File: config.mk
export PLATFORM = asap7
export DESIGN_NAME = word_serializer_32
export DESIGN_NICKNAME = d
export VERILOG_FILES = /design/src/rtl/word_serializer_32.sv
export SDC_FILE = /design/constraint.sdc
export NUM_CORES = 1
export LEC_CHECK = 0
export ABC_AREA = 1
export BUFFER_PORTS_ARGS = -buffer_cell BUFx2_ASAP7_75t_R
export CELL_PAD_IN_SITES_DETAIL_PLACEMENT = 1
export CELL_PAD_IN_SITES_GLOBAL_PLACEMENT = 2
export CORE_MARGIN = 2
export CORE_UTILIZATION = 35
export CORNER = WC
export CTS_BUF_LIST = BUFx4_ASAP7_75t_R
export DETAILED_ROUTE_END_ITERATION = 6
export PLACE_DENSITY = 0.83
export SLEW_MARGIN = 10
export SYNTH_ARGS = -nofsm -noshare
export SYNTH_HDL_FRONTEND = slang
export SYNTH_SLANG_ARGS = --single-unit
File: constraint.sdc
# times in ps, capacitances in fF
create_clock -name clk_i -period 822 [get_ports clk_i]
set_input_delay 123.3 -clock clk_i [delete_from_list [all_inputs] [get_ports clk_i]]
set_output_delay 123.3 -clock clk_i [all_outputs]
set_load 2 [all_outputs]
File: src/rtl/word_serializer_32.sv
// Parallel-to-serial converter: takes one WIDTH-bit word over valid/ready and emits it one bit
// per accepted beat, flagging words made of a single replicated bit on the last beat.
module word_serializer_32 #(
  parameter int unsigned WIDTH     = 32,
  parameter int unsigned LSB_FIRST = 1
) (
  input  logic             clk_i,
  input  logic             rst_ni,
  input  logic             in_valid_i,
  output logic             in_ready_o,
  input  logic [WIDTH-1:0] in_data_i,
  output logic             out_valid_o,
  input  logic             out_ready_i,
  output logic             out_bit_o,
  output logic             out_last_o,
  output logic             uniform_o,
  output logic             busy_o
);

  localparam int unsigned CntW = (WIDTH > 2) ? $clog2(WIDTH) : 1;
  localparam logic [CntW-1:0] LastCnt = CntW'(WIDTH - 1);

  typedef enum logic [0:0] {StIdle, StShift} state_e;

  state_e           state_q, state_d;
  logic [WIDTH-1:0] shift_q, shift_d;
  logic [CntW-1:0]  count_q, count_d;
  logic             uniform_q, uniform_d;

  logic             is_shift;
  logic             head_bit;
  logic             at_last;

  always_ff @(posedge clk_i or negedge rst_ni) begin
    if (!rst_ni) begin
      state_q   <= StIdle;
      shift_q   <= '0;
      count_q   <= '0;
      uniform_q <= 1'b0;
    end else begin
      state_q   <= state_d;
      shift_q   <= shift_d;
      count_q   <= count_d;
      uniform_q <= uniform_d;
    end
  end

  always_comb begin
    state_d   = state_q;
    shift_d   = shift_q;
    count_d   = count_q;
    uniform_d = uniform_q;
    unique case (state_q)
      StIdle: begin
        if (in_valid_i) begin
          shift_d   = in_data_i;
          count_d   = '0;
          uniform_d = (&in_data_i) | ~(|in_data_i);
          state_d   = StShift;
        end
      end
      StShift: begin
        if (out_ready_i) begin
          if (count_q == LastCnt) begin
            state_d = StIdle;
            count_d = '0;
            shift_d = '0;
          end else begin
            count_d = count_q + 1'b1;
            // Move the next bit toward the output end, zero-filling behind it.
            if (LSB_FIRST != 0) begin
              shift_d = {1'b0, shift_q[WIDTH-1:1]};
            end else begin
              shift_d = {shift_q[WIDTH-2:0], 1'b0};
            end
          end
        end
      end
      default: state_d = StIdle;
    endcase
  end

  assign is_shift = (state_q == StShift);
  assign head_bit = (LSB_FIRST != 0) ? shift_q[0] : shift_q[WIDTH-1];
  assign at_last  = is_shift & (count_q == LastCnt);

  always_comb begin
    in_ready_o  = ~is_shift;
    out_valid_o = is_shift;
    busy_o      = is_shift;
    out_bit_o   = is_shift & head_bit;
    out_last_o  = at_last;
    uniform_o   = at_last & uniform_q;
  end

endmodule
### Word-level counts from Yosys, hierarchy flattened

Index checks and enable logic that the tools add are counted.

| word-level totals | value |
|---|---|
| register bits | 39 |
| input port bits | 36 |
| output and inout port bits | 6 |
| logic and storage cells | 30 |

| operators by class | value |
|---|---|
| $add $sub $neg | 1 |
| eq/ne operators | 3 |
| mux-type cells | 12 |
| bitwise logic cells | 6 |
| reductions and logical operators | 4 |

Operator list:

| cell | number |
|---|---|
| $mux W32 | 2 |
| $pmux W32 S2 | 1 |
| $reduce_and A32 Y1 | 1 |
| $reduce_or A32 Y1 | 1 |
| $mux W31 | 1 |
| $mux W5 | 3 |
| $pmux W5 S2 | 1 |
| $add A5 B1 Y5 const B | 1 |
| $eq A5 B5 Y1 const B | 1 |
| $ne A2 B2 Y1 const B | 2 |
| $reduce_and A2 Y1 | 2 |
| $and A1 B1 Y1 | 3 |
| $mux W1 | 3 |
| $not A1 Y1 | 2 |
| $pmux W1 S2 | 1 |
| $or A1 B1 Y1 | 1 |

### Logic depth before layout (Yosys ltp)

Gate-level depths: netlist of the first run.

| depth | value |
|---|---|
| depth after elaboration | 4 |
| mapped depth | 7 |
| depth with buffers taken out | 6 |

### Worst setup path after synthesis of the first run

No wires, ideal clock.

| path | value |
|---|---|
| path kind | reg2out |
| from | register count_q[1] |
| to | output port uniform_o |
| arrival time | 300.2 ps |
| required time | 698.7 ps |
| path slack | 398.5 ps |
| stages on the path, launching flop included | 7 |
| path buffers | 1 |
| cells stage by stage | DFFASRHQNx1 > NOR2x2 > NAND2x1 > OR3x1 > BUFx6f > NOR2x2 > AND2x2 |

| on the way | value |
|---|---|
| cells in the longest elaborated chain, start to end | 3 |

Ends and longest elaborated chain:

| what | line | RTL |
|---|---|---|
| start: declaration | 27 | `logic [CntW-1:0] count_q, count_d;` |
| start signal: assignment | 43 | `count_q <= count_d;` |
| $eq A5 B5 Y1 | 85 | `assign at_last = is_shift & (count_q == LastCnt);` |
| $and A1 B1 Y1 | 85 |  |
| net out_last_o | 15 | `output logic out_last_o,` |
| $and A1 B1 Y1 | 93 | `uniform_o = at_last & uniform_q;` |
| end: declaration | 16 | `output logic uniform_o,` |

The timed path passes the listed nets, and every way through them passes these cells.

### Worst setup path after layout of the first run

| path | value |
|---|---|
| from | register state_q, in the netlist busy_o |
| to | output port uniform_o |

| on the way | value |
|---|---|
| cells in the longest elaborated chain, start to end | 2 |

Ends and longest elaborated chain:

| what | line | RTL |
|---|---|---|
| start: declaration | 25 | `state_e state_q, state_d;` |
| start signal: assignment | 36 | `state_q <= StIdle;` |
| start signal: assignment | 41 | `state_q <= state_d;` |
| $and A1 B1 Y1 | 85 |  |
| $and A1 B1 Y1 | 93 |  |

Every way passes these cells.

==> flow_summary.toml, run 1 <==
[sta]
setup_viol = 0
slew-limit-headroom = 0.271
max_freq_mhz = 1700
worst_pin_slew_ps = 233
period_share = 0.715
clock_skew_ps = 5.10
rsz0062_at_grt = "no"
fin_tns_setup_ps = 0
hold_viol_final = 0
maxSlewViolCount = 0
period_minus_slack_ps = 588
layout_setup_ws_ps = 234

[pwr]
ir_drop_v = 0.00142
powerDensity_nw_per_um2 = 3940
power_leakage_nw = 436

[clock_tree]
cts_buffers = 5
cts_buffer_depth = 2
clkTransAtPathRegs_ps = 35
cts_max_level = 2
cts-root-buf = "BUFx4"
cts_setup_buffers = 0
holdBufCountCts = 0
cts_tree = "done"
cts.repair.resized = 0
insertion_delay_ps = 81
clkSinkCount = 39

[placement]
placed_area_um2 = 46.2
globalplace.congestion = 0.535
port_buffers = 41
dp.cells = 453
dp_hpwl_um = 620
place_ws_ps = 326

[routing]
wl_per_cell_um = 1.82
drt_wl_total_um = 838
firstDrtPassIters = 2
drc = 0
m4_wirelength_um = 41
vias = 2707
drt_iter0_markers = 41
wl_m3_um = 413
drtAntennaViolNets = 0
viasPerCell = 5.87
wl_m2_um = 349

[floorplan]
initial_core_util = 0.363
core_area_um2 = 113
die_x_um = 14.8
num_rows = 39
io_pins = 42
dieHeight_um = 14.8
dieArea_um2 = 220

[min_path]
hold_path.class = "in2async"

[worst_setup_path]
critPathRequiredTime_ps = 699
crit_chain = "BUFx3, NOR2x2, AND2x2, BUFx2"
critical_path_class = "reg2out"
crit_buf_inv = 2
cp-end-kind = "output port"
worstPathArrival_ps = 464
path_max_fanout = 31
slowest_delay_ps = 138
path_delay_family = "buffers and inverters"
cp_slowest_cell = "DFFASRHQNx1"
crit_path_start_kind = "register"

[run]
max-cap-violations = 0

[grt]
grt_overflow = 0
grt_pass1_vias = 2585
grt_first_pass_wirelength_um = 1350
track_usage = 0.0466
grt_max_degree = 34

[logic_synthesis]
synthCells = 312
avgSynthCellArea_um2 = 0.132
ys_seq_elements = 39
ys_warn_count = 1
synth_cell_types = 26
synth_area_um2 = 41.1
seq_area_frac_synth = 0.360

[final_layout]
nets = 418
diodes = 0
area_delta_synth_final_pct = 14.2
finish.utilization = 0.415
layout-drive-gt1-share = 0.264
num-fill-cells = 759
instances_no_fill = 461
final_area_um2 = 46.9
seqCellArea_um2 = 14.8
multiInputGateArea_um2 = 23.3

[status]
outcome = "finished, final reports clean"
-- layout by cell type, fill, tap and decap left out, types with 2 or more instances in the layout --
master,n
AND2x4,2
BUFx4,5
DFFASRHQNx1,39
NAND2x1,54
AO21x1,11
NOR3x1,6
BUFx3,2
NOR2x2,3
OR3x1,2
OA21x2,2
OAI22x1,2
OAI21x1,22
AND2x2,36
AOI21x1,33
INVx2,5
BUFx2,42
INVx1,15
NOR2x1,56
TIEHIx1,39
-- stage by stage --
stage / hold WS, ps / power (mW)
final: 57.1 / 0.185
after global routing: 58.3 / 0.193
after detailed placement: 85.9 / 0.162
after global placement: 89.2 / 0.162
after floorplan: 82.3 / 0.152
after CTS: 60.8 / 0.186
-- worst register-to-register path: cells and delay by family (launching register included) --
kind            cells  stage delay (ps)
buf+inv             2               75
compound gates      1               37
simple gates        3              179
flops               1              138
-- flip-flops by register name (all words and copies together), names as in the netlist --
| signal | count |
|---|---|
| busy_o | 1 |
| uniform_q | 1 |
| shift_q | 32 |
| count_q | 5 |
-- path summary, 6_finish.rpt --
check	endpoint	slack, ps	startpoint	cells past startpoint
worst max-delay path	uniform_o	234	busy_o$_DFF_PN0_	4
worst min-delay path	count_q[4]$_DFFE_PN0P_	57	rst_ni	1
worst max register to register	count_q[0]$_DFFE_PN0P_	367	busy_o$_DFF_PN0_	6
worst min register to register	shift_q[31]$_DFFE_PN0P_	89	shift_q[31]$_DFFE_PN0P_	1
max in group asynchronous	shift_q[31]$_DFFE_PN0P_	615	rst_ni	2
min in group clk_i	shift_q[18]$_DFFE_PN0P_	77	in_data_i[18]	3
-- metal layers --
| metal | track usage | vias up | share of wire |
|---|---|---|---|
| M6 | 0 | 0 | 0 |
| M4 | 0.0119 | 34 | 0.049 |
| M5 | 0.0154 | 0 | 0.039 |
| M3 | 0.0939 | 92 | 0.49 |
| M2 | 0.105 | 1495 | 0.42 |
| M1 | - | 1086 | - |
| M7 | 0 | - | 0 |
-- Yosys cell counts --
cell / number / area (µm²)
OAI22x1: 2 / 0.292
DFFASRHQNx1: 39 / 14.8
INVx4: 1 / 0.0875
AND2x4: 2 / 0.292
NOR2x1: 56 / 4.90
OAI21x1: 22 / 2.57
NOR2x2: 3 / 0.437
OR3x1: 2 / 0.175
AO32x1: 1 / 0.117
AOI21x1: 33 / 3.85
BUFx6f: 8 / 1.17
AND2x2: 36 / 3.15
NAND2x1: 54 / 4.72
AOI221x1: 1 / 0.204
BUFx3: 1 / 0.0875
NOR3x1: 6 / 0.962
NAND3x1: 1 / 0.160
OA21x2: 2 / 0.204
BUFx2: 8 / 0.583
TIEHIx1: 1 / 0.0437
AO21x1: 11 / 0.962
XNOR2x2: 1 / 0.160
BUFx4f: 2 / 0.233
INVx2: 2 / 0.117
INVx1: 16 / 0.700
OA22x2: 1 / 0.146
-- final cells by class --
| type | instances | area share |
|---|---|---|
| sequential | 39 | 0.315 |
| timing repair buffer | 44 | 0.0690 |
| inverter | 19 | 0.0196 |
| tie | 39 | 0.0364 |
| tap | 78 | 0.0485 |
| clock inverter | 3 | 0.00404 |
| clock buffer | 5 | 0.0109 |
| multi-input combinational | 234 | 0.497 |
-- report_power, final --
part	leakage, nW	switching [mW]	internal (mW)
clock	10.7	0.0148	0.00952
combinational	318	0.0388	0.0371
sequential	107	0.0130	0.0713
total	436	0.0666	0.118
-- kinds of logic after synthesis --
group,after synthesis,synth area share
AND/OR/NAND/NOR,160,0.360
AO/OA/AOI/OAI,73,0.203
flip-flops,39,0.360
buffers and inverters,38,0.0724
XOR/XNOR,1,0.00390
other,1,0.00106
No activity file was read; power rests on OpenSTA's default activity.
==> run 2: changes to the inputs <==
==> constraint.sdc (replaced) <==
# times in ps, capacitances in fF
create_clock -name clk_i -period 600 [get_ports clk_i]
set_input_delay 90 -clock clk_i [delete_from_list [all_inputs] [get_ports clk_i]]
set_output_delay 90 -clock clk_i [all_outputs]
set_load 2 [all_outputs]
==> flow_summary.toml, run 2 (synthesized netlist as in run 1, its figures left out) <==
[status]
outcome = "finished, final reports clean"

[routing]
viasPerCell = 5.95
wl_m2_um = 342
firstDrtPassIters = 2
vias = 2735
m4_wirelength_um = 52
top_layer = "M5"
drtAntennaViolNets = 0
drt_wl_total_um = 862
wl_m3_um = 423
drc = 0
wl_per_cell_um = 1.87
drt_iter0_markers = 67

[clock_tree]
cts.repair.resized = 0
cts_tree = "done"
holdBufCountCts = 0
cts_setup_buffers = 0
clkSinkCount = 39
cts-root-buf = "BUFx4"
cts_buffers = 5
cts_max_level = 2
cts_buffer_depth = 2
insertion_delay_ps = 82
clkTransAtPathRegs_ps = 36

[worst_setup_path]
cp-end-kind = "output port"
crit_path_start_kind = "register"
worstPathArrival_ps = 457
reg2reg_slack_ps = 166
r2r-end = "count_q[0]$_DFFE_PN0P_"
cp_slowest_cell = "DFFASRHQNx1"
critPathLaunch = "busy_o$_DFF_PN0_"
r2r-start = "busy_o$_DFF_PN0_"
r2r_cells = 6
crit_chain = "BUFx3, NOR2x2, AND2x2, BUFx2"
path_max_fanout = 33
critical_path_class = "reg2out"
slowest_delay_ps = 121
critPathRequiredTime_ps = 510

[pwr]
p_switching_mw = 0.0907
internal_power_mw = 0.161
clkPwrFrac = 0.126
power.share.combinational = 0.416
ir_drop_v = 0.00190
swShare = 0.359
seqPwrFrac = 0.458
powerDensity_nw_per_um2 = 5390
power_leakage_nw = 435
power.total_mw = 0.252

[sta]
clock_skew_ps = 6.19
rsz0062_at_grt = "no"
maxSlewViolCount = 0
setup_viol = 0
period_minus_slack_ps = 547
hold_viol_final = 0
max_freq_mhz = 1830
period_share = 0.912
fin_tns_setup_ps = 0
worst_pin_slew_ps = 234
slew-limit-headroom = 0.268
fin_worst_hold_slack_ps = 35.0
layout_setup_ws_ps = 52.7

[grt]
grt_first_pass_wirelength_um = 1390
grt_overflow = 0
track_usage = 0.0481
grt_pass1_vias = 2724
grt_max_degree = 34

[floorplan]
dieArea_um2 = 220
die_x_um = 14.8
core_area_um2 = 113
dieHeight_um = 14.8
io_pins = 42
num_rows = 39
initial_core_util = 0.363

[final_layout]
nets = 418
final_common_cell = "NOR2x1"
final_cell_mix = "56 x NOR2x1, 54 x NAND2x1, 42 x BUFx2"
diodes = 0
regMostFlops = "shift_q"
instances_no_fill = 460
layout-drive-gt1-share = 0.262
area_delta_synth_final_pct = 14.0
multiInputGateArea_um2 = 23.3
seqCellArea_um2 = 14.8
num-fill-cells = 742
largest_reg_flops = 32
finish.utilization = 0.414
final_area_um2 = 46.8
reg_top3 = "shift_q: 32 flops, count_q: 5 flops"

[placement]
place_ws_ps = 155
dp.cells = 453
globalplace.congestion = 0.528
dp_hpwl_um = 643
port_buffers = 41
placed_area_um2 = 46.2

[min_path]
hold_path.class = "in2async"

[run]
max-cap-violations = 0
run 2: worst max-delay path by stage:
| stage | endpoint | slack [ps] |
|---|---|---|
| global route | uniform_o | 36 |
| detailed placement | uniform_o | 155 |
| CTS | uniform_o | 59 |
| global placement | uniform_o | 157 |
| floorplan | uniform_o | 210 |
| finish | uniform_o | 53 |
run 2: final cells by class:
| cell class | count | area share |
|---|---|---|
| inverters | 19 | 0.0196 |
| well taps | 78 | 0.0486 |
| flip-flops and latches | 39 | 0.316 |
| repair buffers | 44 | 0.0691 |
| tie cells | 39 | 0.0364 |
| multi-input cells | 234 | 0.497 |
| clock inverters | 2 | 0.00249 |
| clock buffers | 5 | 0.0109 |
run 2: critical path, delay by kind of cell (launching register included):
family                 cells  cell delay [ps]
buffers and inverters      2              145
AND/OR/NAND/NOR            2               89
flip-flops                 1              121
run 2: power by group through the flow:
stage | Combinational [mW] | Clock (mW) | Sequential [mW]
floorplan | 0.0934 | 0 | 0.115
global placement | 0.104 | 0 | 0.117
detailed placement | 0.105 | 0 | 0.118
CTS | 0.106 | 0.0328 | 0.116
global route | 0.111 | 0.0346 | 0.117
finish | 0.105 | 0.0318 | 0.116
run 2: metal layers:
layer,GRT usage,vias to the layer above
M7,0,-
M6,0,0
M5,0.0203,0
M4,0.0103,35
M3,0.0967,107
M2,0.106,1508
M1,-,1085
